File: config.mk
export PLATFORM = ihp-sg13g2
export DESIGN_NAME = uart_rx_fifo
export DESIGN_NICKNAME = d
export VERILOG_FILES = /design/src/rtl/uart_rx_fifo.sv
export SDC_FILE = /design/constraint.sdc
export NUM_CORES = 1
export LEC_CHECK = 0
export ABC_CLOCK_PERIOD_IN_PS = 1750
export BUFFER_PORTS_ARGS = -buffer_cell sg13g2_buf_4
export CORE_MARGIN = 17
export CORE_UTILIZATION = 35
export DETAILED_ROUTE_END_ITERATION = 8
export HOLD_SLACK_MARGIN = 0.05
export SYNTH_ARGS = -nofsm -noshare
export SYNTH_HDL_FRONTEND = slang
export SYNTH_SLANG_ARGS = --single-unit
export TNS_END_PERCENT = 20
File: constraint.sdc
create_clock -name clk50m -period 1.75 [get_ports clk50m]
set_input_delay 0.175 -clock clk50m [delete_from_list [all_inputs] [get_ports clk50m]]
set_output_delay 0.175 -clock clk50m [all_outputs]
set_load 0.02 [all_outputs]
File: src/rtl/uart_rx_fifo.sv
// uart_rx_fifo: oversampled UART receiver with majority-vote bit decisions
// feeding a show-ahead FIFO that stores parity/framing flags with each word.
module uart_rx_fifo #(
    parameter int WIDTH     = 8,
    parameter int FCLK      = 50000000,
    parameter int FBAUD     = 115200,
    parameter int PARITY    = 0,
    parameter int STOP_BITS = 1,
    parameter int DEPTH     = 4
) (
    input  logic                     clk50m,
    input  logic                     rst_n,
    input  logic                     rx,
    input  logic                     rx_ready,
    input  logic                     clr_ovr,
    output logic [WIDTH-1:0]         rx_data,
    output logic                     rx_perr,
    output logic                     rx_ferr,
    output logic                     rx_valid,
    output logic [$clog2(DEPTH):0]   rx_level,
    output logic                     rx_overrun,
    output logic                     rx_idle
);
    localparam int BITP = FCLK / FBAUD;
    localparam int H    = BITP / 2;
    localparam int CW   = $clog2(BITP + 1);
    localparam int AW   = $clog2(DEPTH);
    localparam int LW   = AW + 1;
    localparam logic [CW-1:0] C_LO  = CW'(H - 1);
    localparam logic [CW-1:0] C_MID = CW'(H);
    localparam logic [CW-1:0] C_HI  = CW'(H + 1);
    localparam logic [CW-1:0] C_END = CW'(BITP - 1);

    typedef enum logic [2:0] {IDLE, START, DATA, PAR, STOP} state_t;

    state_t             state_q, state_d;
    logic               s1_q, s2_q;
    logic [CW-1:0]      cnt_q, cnt_d;
    logic [3:0]         idx_q, idx_d;
    logic [WIDTH-1:0]   shift_q, shift_d;
    logic               perr_q, perr_d, ferr_q, ferr_d;
    logic [1:0]         smp_q, smp_d;
    logic [AW-1:0]      wr_q, rd_q;
    logic [LW-1:0]      level_q;
    logic               ovr_q;
    logic [WIDTH+1:0]   mem [DEPTH];
    logic               rxs, maj, dec, push, pop, full, wr_en, frame_ferr;

    assign rxs        = s2_q;
    assign maj        = (smp_q[0] & smp_q[1]) | (smp_q[0] & rxs) | (smp_q[1] & rxs);
    assign dec        = cnt_q == C_HI;
    assign frame_ferr = ferr_q | ~maj;

    always_ff @(posedge clk50m or negedge rst_n) begin
        if (!rst_n) begin
            s1_q    <= 1'b1;
            s2_q    <= 1'b1;
            state_q <= IDLE;
            cnt_q   <= '0;
            idx_q   <= '0;
            shift_q <= '0;
            perr_q  <= 1'b0;
            ferr_q  <= 1'b0;
            smp_q   <= 2'b11;
        end else begin
            s1_q    <= rx;
            s2_q    <= s1_q;
            state_q <= state_d;
            cnt_q   <= cnt_d;
            idx_q   <= idx_d;
            shift_q <= shift_d;
            perr_q  <= perr_d;
            ferr_q  <= ferr_d;
            smp_q   <= smp_d;
        end
    end

    // cnt free-runs outside IDLE; every transition into IDLE re-zeroes it
    always_comb begin
        state_d = state_q;
        cnt_d   = (cnt_q == C_END) ? '0 : cnt_q + CW'(1);
        idx_d   = idx_q;
        shift_d = shift_q;
        perr_d  = perr_q;
        ferr_d  = ferr_q;
        push    = 1'b0;
        smp_d   = {(cnt_q == C_MID) ? rxs : smp_q[1], (cnt_q == C_LO) ? rxs : smp_q[0]};
        case (state_q)
            IDLE: begin
                cnt_d = '0;
                if (!rxs) begin
                    state_d = START;
                    perr_d  = 1'b0;
                    ferr_d  = 1'b0;
                end
            end
            START: if (dec) begin
                state_d = maj ? IDLE : DATA;
                cnt_d   = maj ? '0 : cnt_d;
                idx_d   = '0;
            end
            DATA: if (dec) begin
                shift_d = {maj, shift_q[WIDTH-1:1]};
                idx_d   = (idx_q == 4'(WIDTH - 1)) ? '0 : idx_q + 4'd1;
                state_d = (idx_q != 4'(WIDTH - 1)) ? DATA : (PARITY != 0) ? PAR : STOP;
            end
            PAR: if (dec) begin
                perr_d  = (PARITY == 1) ? (^shift_q ^ maj) : ~(^shift_q ^ maj);
                state_d = STOP;
                idx_d   = '0;
            end
            STOP: if (dec) begin
                ferr_d = frame_ferr;
                idx_d  = idx_q + 4'd1;
                if (idx_q == 4'(STOP_BITS - 1)) begin
                    push    = 1'b1;
                    state_d = IDLE;
                    cnt_d   = '0;
                end
            end
            default: begin
                state_d = IDLE;
                cnt_d   = '0;
            end
        endcase
    end

    assign full     = level_q == LW'(DEPTH);
    assign rx_valid = level_q != '0;
    assign pop      = rx_valid & rx_ready;
    assign wr_en    = push & (~full | pop);

    always_ff @(posedge clk50m) begin
        if (wr_en) mem[wr_q] <= {frame_ferr, perr_q, shift_q};
    end

    always_ff @(posedge clk50m or negedge rst_n) begin
        if (!rst_n) begin
            wr_q    <= '0;
            rd_q    <= '0;
            level_q <= '0;
            ovr_q   <= 1'b0;
        end else begin
            wr_q    <= wr_en ? wr_q + AW'(1) : wr_q;
            rd_q    <= pop ? rd_q + AW'(1) : rd_q;
            level_q <= level_q + LW'(wr_en) - LW'(pop);
            ovr_q   <= (push & full & ~pop) | (ovr_q & ~clr_ovr);
        end
    end

    assign rx_data    = rx_valid ? mem[rd_q][WIDTH-1:0] : '0;
    assign rx_perr    = rx_valid & mem[rd_q][WIDTH];
    assign rx_ferr    = rx_valid & mem[rd_q][WIDTH+1];
    assign rx_level   = level_q;
    assign rx_overrun = ovr_q;
    assign rx_idle    = state_q == IDLE;
endmodule

# After elaboration in Yosys (flattened, before gate mapping)
# Memory sizes are Yosys's and may differ from the RTL's.
# Cells that the tools add are included.
# totals
memories,1
out_inout_bits,16
regBits,38
latch_bits,0
in_bits,5
word_cells,105
romBits,0
mem_bits_rw,40
# mem_list
memory,words,width,read_ports,rd_clocked_by_memory_dff,wr,line,text
mem,4,10,1,0,1,46,logic [WIDTH+1:0] mem [DEPTH];
# classes
n_reduce_logical,14
div_mod_pow,0
eq_ne,18
shift,0
muxes,31
bitwise_logic,21
mul,0
order_cmp,0
n_addsub,6
# op_table
operator,n
$mux W9,5
$eq A9 B8 Y1 const B,3
$pmux W9 S3,1
$mux W3,7
$mux W4,4
$pmux W3 S5,1
$ne A2 B2 Y1 const B,6
$pmux W4 S3,1
$and A1 B1 Y1,10
$add A9 B1 Y9 const B,1
$eq A9 B9 Y1 const B,1
$mux W1,8
$mux W8,1
$reduce_xor A8 Y1,1
$eq A3 B2 Y1 const B,2
$eq A3 B3 Y1 const B,2
$reduce_and A3 Y1,2
$reduce_and A6 Y1,1
$reduce_bool A3 Y1,2
$not A1 Y1,5
$or A1 B1 Y1,5
$add A2 B1 Y2 const B,2
$add A4 B1 Y4 const B,1
$eq A4 B3 Y1 const B,1
14 further kinds,17

# Longest topological paths before layout
# Gate-level depths: netlist of the first run.
# logic_depth
ltp_word,7
mapped_depth,8
depth_no_buf,6

# Worst setup path after synthesis of the first run
# No wires, ideal clock.
# synth_timing
path_kind,flip-flop to flip-flop
start,register cnt_q[2]
end,memory mem[2][0] (netlist name)
setup_ps,118
path_stages_with_launch,7
n_path_buf,1
synth_period_minus_slack_ps,1428
required_time_ps,1632
slack_ps,322
t_arrival_ps,1310
cell_sequence,dfrbpq_1 > nand2b_2 > or4_1 > nor4_2 > nand4_1 > buf_4 > mux2_1
# synth_between
elab_chain_cells,6
# synth_lines
item,line,text
start: declaration,38,"logic [CW-1:0] cnt_q, cnt_d;"
start signal: assignment,69,cnt_q <= cnt_d;
$eq A9 B8 Y1,51,assign dec = cnt_q == C_HI;
$mux W1,112,STOP: if (dec) begin
$mux W1,88,case (state_q)
$and A1 B1 Y1,131,assign wr_en = push & (~full | pop);
$mux W1,134,"if (wr_en) mem[wr_q] <= {frame_ferr, perr_q, shift_q};"
$mux W1 (not written as such),134,
end: declaration,46,
# No other way between the ends.

# Worst setup path after layout of the first run
# layout_timing
start,register cnt_q[2]
end,memory mem[1][1] (netlist name)
# The elaborated chain is that of the path after synthesis.

==> metrics.yaml, run 1 <==
cts_tree: "built"
final_area_sq_um: 8540
ioPinCount: 21
finalSetupTns_ns: 0
status: "complete, but fails checks"
fin_util_pct: 43.1
dpl_cell_area_sq_um: 7760
n_fill_cell: 1140
dpl.cell_count: 422
drc: 0
fin_crit_ns: 1.54
yosys.area_share.simple_pct: 14.6
hold_class: "primary input to flip-flop"
root_buffer: "buf_8"
wire_per_inst_microns: 25.5
place_ws_ns: 0.218
setup_violations: 0
synthMuxAreaShare_pct: 17.7
p_leak_nw: 765
cp.required_ns: 1.92
syn_area_sq_um: 7080
wl_microns: 11300
fin_crit_sh_pct: 87.9
synth_compound_area_share_pct: 6.84
synth_cells: 348
worst_slew_pin_slew_ns: 0.348
seqCellArea_sq_um: 3820
cts_max_level: 4
multiInputGateArea_sq_um: 3060
n_antenna_cell: 0
path_class: "flip-flop to flip-flop"
yosys.cell_count.top_type: "dfrbpq_1"
cts-buffers-inserted: 17
hpwl_microns: 8520
cp_max_fo: 8
synth_cell_types: 32
cts_resized: 0
ant_nets: 0
grt_pass1_wl_microns: 18200
drive_above_1_share_pct: 9.73
final-instance-count-excl-fill: 442
drt_first_pass_iters: 4
cp-end-kind: "flip-flop"
gp_congestion: 0.458
synth_xor_xnor_area_share_pct: 4.10
drtIter0Drc: 137
via_count: 2699
floorplan.initialDensity_pct: 35.7
n_tap_cell: 0
synth_common_cells: "dfrbpq_1, mux2_1, nand2_1, o21ai_1, nor2b_1"
synth-seq-cells: 78
cellPowerDensity_nw_per_um2: 585
dieArea_sq_um: 31100
core_sq_um: 19800
grt_max_degree: 17
die_h_microns: 176
drv_fanout: 1
rsz0062_at_grt: "no"
antenna_found_initial: 0
clock_skew_ns: 0.0174
placementRows: 37
die_w_microns: 176
fin_ws_ns: 0.212
seq_area_frac_synth_pct: 54.0
finalNetCount: 447
ys.warnings.count: 1
timing.hold.ws_ns: 0.0799
syn_to_final_growth_pct: 20.6
finalPower_mw: 4.99
synth_area_leader_cell: "dfrbpq_1"
violations: "fanout limit"
relSlewSlack_pct: 86.1
synth_comb_area_leader: "multiplexers"
fmax_mhz: 650
synth_top_area_share_pct: 54.0
synth_area_leaders: "dfrbpq_1, mux2_1, mux4_1"
via_per_inst: 6.11
cts.sink_count: 78
maxSlewViolCount: 0
syn_avg_cell_area_sq_um: 20.3
port_buffers: 20
drv_cap: 0
grt_use_total_pct: 5.16
grt_overflow: 0
cts_buffer_depth: 2
grt_pass1_vias: 2833
startpoint_type: "flip-flop"
worstPathArrival_ns: 1.70
vdd_ir_drop_max_uv: 5100
clk_latency_ns: 0.30
ys.flop_type: "dfrbpq_1"
path_clk_slew_ns: 0.03
hold_viol_final: 0
==> worst paths after layout <==
path	start	to	slack [ns]	depth (start not counted)
worst max-delay path	cnt_q[2]$_DFF_PN0_	mem[1][1]$_DFFE_PP_	0.21	7
worst min-delay path	clr_ovr	rx_overrun$_DFF_PN0_	0.08	3
worst max register to register	cnt_q[2]$_DFF_PN0_	mem[1][1]$_DFFE_PP_	0.21	7
worst min register to register	s1_q$_DFF_PN1_	rxs$_DFF_PN1_	0.20	0
max in group asynchronous	rst_n	wr_q[1]$_DFFE_PN0P_	1.19	3
min in group asynchronous	rst_n	cnt_q[8]$_DFF_PN0_	0.09	1
==> worst max-delay path, stage by stage (launching register included) <==
cell,delay (ns)
dfrbpq_1,0.21
nand2b_2,0.13
nor3_1,0.15
and3_1,0.19
nand3_1,0.11
nor3_1,0.29
buf_8,0.17
mux2_1,0.16
==> state kept, by name, summed over array words and instances, names as in the netlist, 2 cells and up <==
name	count
cnt_q	9
idx_q	4
mem	40
rd_q	2
rx_level	3
shift_q	8
smp_q	2
state_q	3
wr_q	2
==> metal layers <==
metal / share of wire [%] / GRT usage [%] / wire, microns / vias up
Metal5: 0 / 0 / 0 / -
Metal4: 1.7 / 0.0583 / 194 / 0
Metal3: 43 / 7.97 / 4810 / 46
Metal2: 56 / 13.2 / 6250 / 1206
Metal1: - / - / - / 1447
==> timing repair <==
item                      CTS  global route
setup buffers               0             0
hold endpoints to repair    1             0
hold buffers                1             0
==> power breakdown <==
group	internal (mW)	switching (mW)	total, mW
Clock	1.37	0.562	1.93
Sequential	2.52	0.0954	2.61
Combinational	0.318	0.130	0.448
Total	4.21	0.787	4.99
==> cell families (layout without fill, tap and decap cells) <==
| group | Yosys count | count (layout) |
|---|---|---|
| AND/OR/NAND/NOR | 115 | 115 |
| flip-flops | 78 | 78 |
| multiplexers | 58 | 58 |
| AO/OA/AOI/OAI | 49 | 49 |
| buffers and inverters | 27 | 82 |
| XOR/XNOR | 20 | 20 |
| other | 1 | 40 |
==> cell type report <==
cell class,count,area share (%)
Clock buffer,17,8.77
Clock inverter,2,0.127
Inverter,11,0.701
Multi-Input combinational cell,242,35.8
Sequential cell,78,44.7
Tie cell,40,3.40
Timing Repair Buffer,52,6.46
==> placed cells by master (no fill, tap or decap), types with 4 or more instances in the layout <==
| master | instances |
|---|---|
| dfrbpq_1 | 78 |
| mux2_1 | 48 |
| tiehi | 40 |
| buf_1 | 28 |
| nand2_1 | 27 |
| o21ai_1 | 27 |
| buf_4 | 20 |
| nor2b_1 | 19 |
| buf_16 | 16 |
| nor2_1 | 15 |
| xnor2_1 | 14 |
| inv_1 | 13 |
| mux4_1 | 10 |
| nand2b_1 | 9 |
| nor3_1 | 9 |
| nand3_1 | 9 |
| a21oi_1 | 8 |
| a22oi_1 | 8 |
| xor2_1 | 6 |
| or2_1 | 5 |
| nor4_1 | 5 |
| nand4_1 | 5 |
| a21o_1 | 4 |
Power figures use the tool's default switching activity.
==> run 2: changes to the inputs <==
Settings changed: SETUP_SLACK_MARGIN from default to 0.3.
==> metrics.yaml, run 2 (synthesis gave the netlist of run 1 again) <==
n_fill_cell: 1132  # was 1140
p_seq_share_pct: 52.3  # about the same
fin_crit_sh_pct: 87.8  # was 87.9%
path_class: "flip-flop to flip-flop"  # unchanged
hpwl_microns: 8520  # unchanged
floorplan.initialDensity_pct: 35.7  # unchanged
dr.max_layer_used: "Metal4"  # unchanged
grt_max_degree: 17  # unchanged
via_per_inst: 6.07  # was 6.11
finalNetCount: 452  # was 447
ant_nets: 0  # unchanged
drv_fanout: 1  # unchanged
largest_reg_flops: 40  # unchanged
cp-end-kind: "flip-flop"  # unchanged
cts_max_level: 4  # unchanged
n_antenna_cell: 0  # unchanged
port_buffers: 20  # unchanged
p_int_mw: 4.21  # about the same
fin_crit_ns: 1.54  # about the same
status: "complete, but fails checks"  # unchanged
drc: 0  # unchanged
cp.required_ns: 1.93  # was 1.92 ns
wl_microns: 11300  # about the same
metal4WireLength_microns: 211  # was 194 microns
final_common_cell: "dfrbpq_1"  # unchanged
p_leak_nw: 761  # was 765 nW
wire_per_inst_microns: 25.3  # was 25.5 microns
clk_latency_ns: 0.30  # about the same
grt_pass1_wl_microns: 18200  # about the same
die_h_microns: 176  # unchanged
worst_slew_pin_slew_ns: 0.266  # was 0.348 ns
combPwrFrac_pct: 8.9  # was 9.0%
largestRegisters: "mem (40), cnt_q (9), shift_q (8)"  # unchanged
cts_tree: "built"  # unchanged
grt_use_total_pct: 5.15  # was 5.16%
finalSetupTns_ns: 0  # unchanged
clock_power_share_pct: 38.7  # about the same
relSlewSlack_pct: 89.4  # was 86.1%
die_w_microns: 176  # unchanged
cts.sink_count: 78  # unchanged
cts-buffers-inserted: 17  # unchanged
worstPathArrival_ns: 1.72  # was 1.70 ns
regMostFlops: "mem"  # unchanged
violations: "fanout limit"  # unchanged
vdd_ir_drop_max_uv: 5100  # about the same
route.metal3.wl_microns: 4840  # was 4810 microns
drv_cap: 0  # unchanged
gp_congestion: 0.458  # unchanged
drtIter0Drc: 136  # was 137
antenna_found_initial: 0  # unchanged
dpl.cell_count: 422  # unchanged
cellPowerDensity_nw_per_um2: 579  # was 585 nW/um^2
drt-metal2-wl_microns: 6280  # was 6250 microns
final-instance-count-excl-fill: 447  # was 442
hold_class: "primary input to flip-flop"  # unchanged
grt_pass1_vias: 2831  # was 2833
clock_skew_ns: 0.0171  # was 0.0174 ns
core_sq_um: 19800  # unchanged
grt_overflow: 0  # unchanged
power.switching_fraction_pct: 15.8  # about the same
drive_above_1_share_pct: 11.4  # was 9.73%
cp_max_fo: 6  # was 8
fmax_mhz: 651  # was 650 MHz
syn_to_final_growth_pct: 21.9  # was 20.6%
dieArea_sq_um: 31100  # unchanged
path_clk_slew_ns: 0.03  # about the same
hold_viol_final: 0  # unchanged
fin_util_pct: 43.6  # was 43.1%
placementRows: 37  # unchanged
switching_power_mw: 0.792  # was 0.787 mW
setup_violations: 0  # unchanged
rsz0062_at_grt: "yes"  # was no
ioPinCount: 21  # unchanged
cts_buffer_depth: 2  # unchanged
via_count: 2712  # was 2699
root_buffer: "buf_8"  # unchanged
drt_first_pass_iters: 4  # unchanged
final_cell_mix: "dfrbpq_1, mux2_1, tiehi"  # unchanged
startpoint_type: "flip-flop"  # unchanged
n_tap_cell: 0  # unchanged
maxSlewViolCount: 0  # unchanged
==> run 2: worst paths after layout <==
kind / to / slack [ns] / from / cells after the start
max: rx_level[1]$_DFF_PN0_ / 0.21 / cnt_q[3]$_DFF_PN0_ / 7
min: rx_overrun$_DFF_PN0_ / 0.08 / clr_ovr / 3
max reg2reg: rx_level[1]$_DFF_PN0_ / 0.21 / cnt_q[3]$_DFF_PN0_ / 7
min reg2reg: rxs$_DFF_PN1_ / 0.20 / s1_q$_DFF_PN1_ / 0
max in group asynchronous: wr_q[1]$_DFFE_PN0P_ / 1.18 / rst_n / 3
min in group asynchronous: cnt_q[8]$_DFF_PN0_ / 0.09 / rst_n / 1
==> run 2: critical path: stages (launching register included) <==
cell      delay (ns)
dfrbpq_1        0.23
nand2_1         0.12
or4_1           0.27
nor4_2          0.18
buf_1           0.20
nand3_1         0.19
and3_1          0.13
a21o_1          0.10
==> run 2: metal layers <==
layer	track usage, %	up-vias
Metal4	0.0583	0
Metal1	-	1459
Metal2	13.2	1209
Metal3	7.95	44
Metal5	0	-
==> run 2: stage by stage <==
stage / worst slack, ns / instance area (sq um) / hold slack, ns / power [mW]
global route: 0.123 / 8630 / 0.0552 / 5.14
finish: 0.214 / 8630 / 0.0796 / 5.00
global placement: 0.235 / 7760 / 0.186 / 3.08
CTS: 0.221 / 8560 / 0.0775 / 5.02
floorplan: 0.322 / 7360 / 0.184 / 3.00
detailed placement: 0.218 / 7760 / 0.191 / 3.08
==> run 2: final cells by class <==
cell class                      instances  area [sq um]  area share [%]
Clock buffer                           17           749            8.68
Inverter                               11          59.9           0.694
Tie cell                               40           290            3.36
Timing Repair Buffer                   57           617            7.15
Clock inverter                          2          10.9           0.126
Multi-Input combinational cell        242          3080            35.7
Sequential cell                        78          3820            44.3
==> run 2: power by group through the flow <==
stage	Sequential, mW	Combinational, mW	Clock [mW]
global route	2.63	0.470	2.04
finish	2.62	0.447	1.94
detailed placement	2.63	0.444	0
CTS	2.61	0.446	1.96
floorplan	2.58	0.421	0
global placement	2.63	0.443	0
==> run 2: what timing repair did <==
action	in CTS	in global routing
hold endpoints to repair	1	0
setup endpoints to repair	41	57
pin swaps	0	1
setup buffers	0	5
hold buffers	1	0
resized for setup	4	6
==> run 3: changes to the inputs <==
Settings changed: BUFFER_PORTS_ARGS -buffer_cell sg13g2_buf_4 to -buffer_cell sg13g2_buf_2.
==> metrics.yaml, run 3 (synthesis gave the netlist of run 1 again) <==
path_cells: "nand2b_2 -> or4_1 -> nor4_2 -> buf_2 -> nand3_1 -> buf_1 -> a221oi_1"  # was nand2_1 -> or4_1 -> nor4_2 -> buf_1 -> nand3_1 -> and3_1 -> a21o_1
cts_buffer_depth: 2  # unchanged
hold_class: "primary input to flip-flop"  # unchanged
seqCellArea_sq_um: 3830  # was 3820 sq um
cellPowerDensity_nw_per_um2: 584  # was 579 nW/um^2
n_fill_cell: 1159  # was 1132
r2r_end: "rx_level[2]$_DFF_PN0_"  # was rx_level[1]$_DFF_PN0_
relSlewSlack_pct: 88.7  # was 89.4%
root_buffer: "buf_8"  # unchanged
largest_reg_flops: 40  # unchanged
clk_latency_ns: 0.29  # was 0.30 ns
largestRegisters: "mem (40), cnt_q (9), shift_q (8)"  # unchanged
dieArea_sq_um: 31100  # unchanged
cts.sink_count: 78  # unchanged
cts-buffers-inserted: 17  # unchanged
die_h_microns: 176  # unchanged
violations: "fanout limit"  # unchanged
ant_nets: 0  # unchanged
path_delay_family: "simple AND/OR/NAND/NOR gates"  # unchanged
rsz0062_at_grt: "yes"  # unchanged
cts_max_level: 4  # unchanged
cp-end-kind: "flip-flop"  # unchanged
wire_per_inst_microns: 25.0  # was 25.3 microns
route.metal3.wl_microns: 4910  # was 4840 microns
drt_first_pass_iters: 5  # was 4
hpwl_microns: 8450  # was 8520 microns
drt-metal2-wl_microns: 6140  # was 6280 microns
min_to: "rx_overrun$_DFF_PN0_"  # unchanged
multiInputGateArea_sq_um: 3090  # was 3080 sq um
final_cell_mix: "dfrbpq_1, mux2_1, tiehi"  # unchanged
grt_pass1_wl_microns: 18200  # about the same
ioPinCount: 21  # unchanged
syn_to_final_growth_pct: 21.0  # was 21.9%
vdd_ir_drop_max_uv: 3700  # was 5100 uV
hold_start: "clr_ovr"  # unchanged
worstReg2RegStart: "cnt_q[6]$_DFF_PN0_"  # was cnt_q[3]$_DFF_PN0_
path_clk_slew_ns: 0.03  # about the same
status: "complete, but fails checks"  # unchanged
drive_above_1_share_pct: 13.3  # was 11.4%
regMostFlops: "mem"  # unchanged
wl_microns: 11300  # about the same
slowest_delay_ns: 0.25  # was 0.27 ns
floorplan.initialDensity_pct: 35.7  # unchanged
drtIter0Drc: 153  # was 136
drv_cap: 0  # unchanged
setup_violations: 0  # unchanged
via_count: 2756  # was 2712
n_antenna_cell: 0  # unchanged
core_sq_um: 19800  # unchanged
grt_pass1_vias: 2862  # was 2831
finalSetupTns_ns: 0  # unchanged
rr_worst_depth: 7  # unchanged
fin_util_pct: 43.3  # was 43.6%
hold_viol_final: 0  # unchanged
startpoint_type: "flip-flop"  # unchanged
fin_crit_sh_pct: 79.6  # was 87.8%
fin_crit_ns: 1.39  # was 1.54 ns
maxSlewViolCount: 0  # unchanged
drv_fanout: 1  # unchanged
p_leak_nw: 754  # was 761 nW
grt_use_total_pct: 5.14  # was 5.15%
hold_depth: 3  # unchanged
clock_skew_ns: 0.00677  # was 0.0171 ns
worstPathArrival_ns: 1.55  # was 1.72 ns
grt_max_degree: 17  # unchanged
antenna_found_initial: 0  # unchanged
regToRegSetupSlack_ns: 0.36  # was 0.21 ns
cts_tree: "built"  # unchanged
n_tap_cell: 0  # unchanged
worst_slew_pin_slew_ns: 0.282  # was 0.266 ns
drc: 0  # unchanged
gp_congestion: 0.456  # was 0.458
finalNetCount: 456  # was 452
metal4WireLength_microns: 237  # was 211 microns
port_buffers: 20  # unchanged
final_common_cell: "dfrbpq_1"  # unchanged
path_class: "flip-flop to flip-flop"  # unchanged
worst_path_max_delay_cell: "dfrbpq_1"  # was or4_1
grt_overflow: 0  # unchanged
placementRows: 37  # unchanged
cp_num_buf_inv: 2  # was 1
cp.required_ns: 1.91  # was 1.93 ns
cp_max_fo: 6  # unchanged
die_w_microns: 176  # unchanged
via_per_inst: 6.11  # was 6.07
fmax_mhz: 718  # was 651 MHz
-- run 3: worst max-delay path by stage --
stage	slack, ns	start	to	cells after the start
detailed placement	0.19	cnt_q[3]$_DFF_PN0_	mem[2][3]$_DFFE_PP_	6
global route	0.26	cnt_q[6]$_DFF_PN0_	rx_level[2]$_DFF_PN0_	8
finish	0.36	cnt_q[6]$_DFF_PN0_	rx_level[2]$_DFF_PN0_	7
global placement	0.22	cnt_q[3]$_DFF_PN0_	mem[2][8]$_DFFE_PP_	6
floorplan	0.32	cnt_q[2]$_DFF_PN0_	mem[2][0]$_DFFE_PP_	6
CTS	0.22	cnt_q[2]$_DFF_PN0_	mem[1][4]$_DFFE_PP_	7
-- run 3: routing by layer --
layer / track usage [%] / share of wire (%) / up-vias
Metal1: - / - / 1475
Metal2: 12.9 / 54 / 1233
Metal3: 8.08 / 43 / 48
Metal4: 0.102 / 2.1 / 0
Metal5: 0 / 0 / -
-- run 3: timing repair --
| item | CTS | global route |
|---|---|---|
| endpoints found under the setup margin | 45 | 61 |
| hold endpoints to repair | 1 | 0 |
| pin swaps | 1 | 3 |
| setup buffers | 1 | 8 |
| gates resized for setup | 4 | 13 |
| hold buffers | 1 | 0 |
-- run 3: power breakdown --
| group | internal [mW] | switching (mW) |
|---|---|---|
| logic | 0.315 | 0.140 |
| clock network | 1.37 | 0.567 |
| registers | 2.53 | 0.0906 |
| total | 4.21 | 0.797 |
-- run 3: worst min-delay path: cells and delay by family --
family | cells | cell delay (ns)
buffers and inverters | 1 | 0.05
and+or+nand+nor | 1 | 0.06
AOI/OAI and AO/OA | 1 | 0.04
-- run 3: final cells by class --
| type | instances | share of cell area (%) |
|---|---|---|
| Timing Repair Buffer | 61 | 6.25 |
| Multi-Input combinational cell | 242 | 36.1 |
| Clock inverter | 2 | 0.127 |
| Tie cell | 40 | 3.39 |
| Clock buffer | 17 | 8.74 |
| Sequential cell | 78 | 44.7 |
| Inverter | 11 | 0.699 |
-- run 3: through the flow --
stage / instances / setup WS, ns / cell area (sq um) / hold WS, ns / power, mW
2_1_floorplan: 387 / 0.322 / 7360 / 0.184 / 3.00
3_3_place_gp: 422 / 0.218 / 7660 / 0.186 / 3.07
3_5_place_dp: 422 / 0.190 / 7660 / 0.184 / 3.08
4_1_cts: 443 / 0.222 / 8460 / 0.0610 / 5.03
5_1_grt: 451 / 0.255 / 8570 / 0.0609 / 5.15
6_report: 451 / 0.357 / 8570 / 0.0734 / 5.01
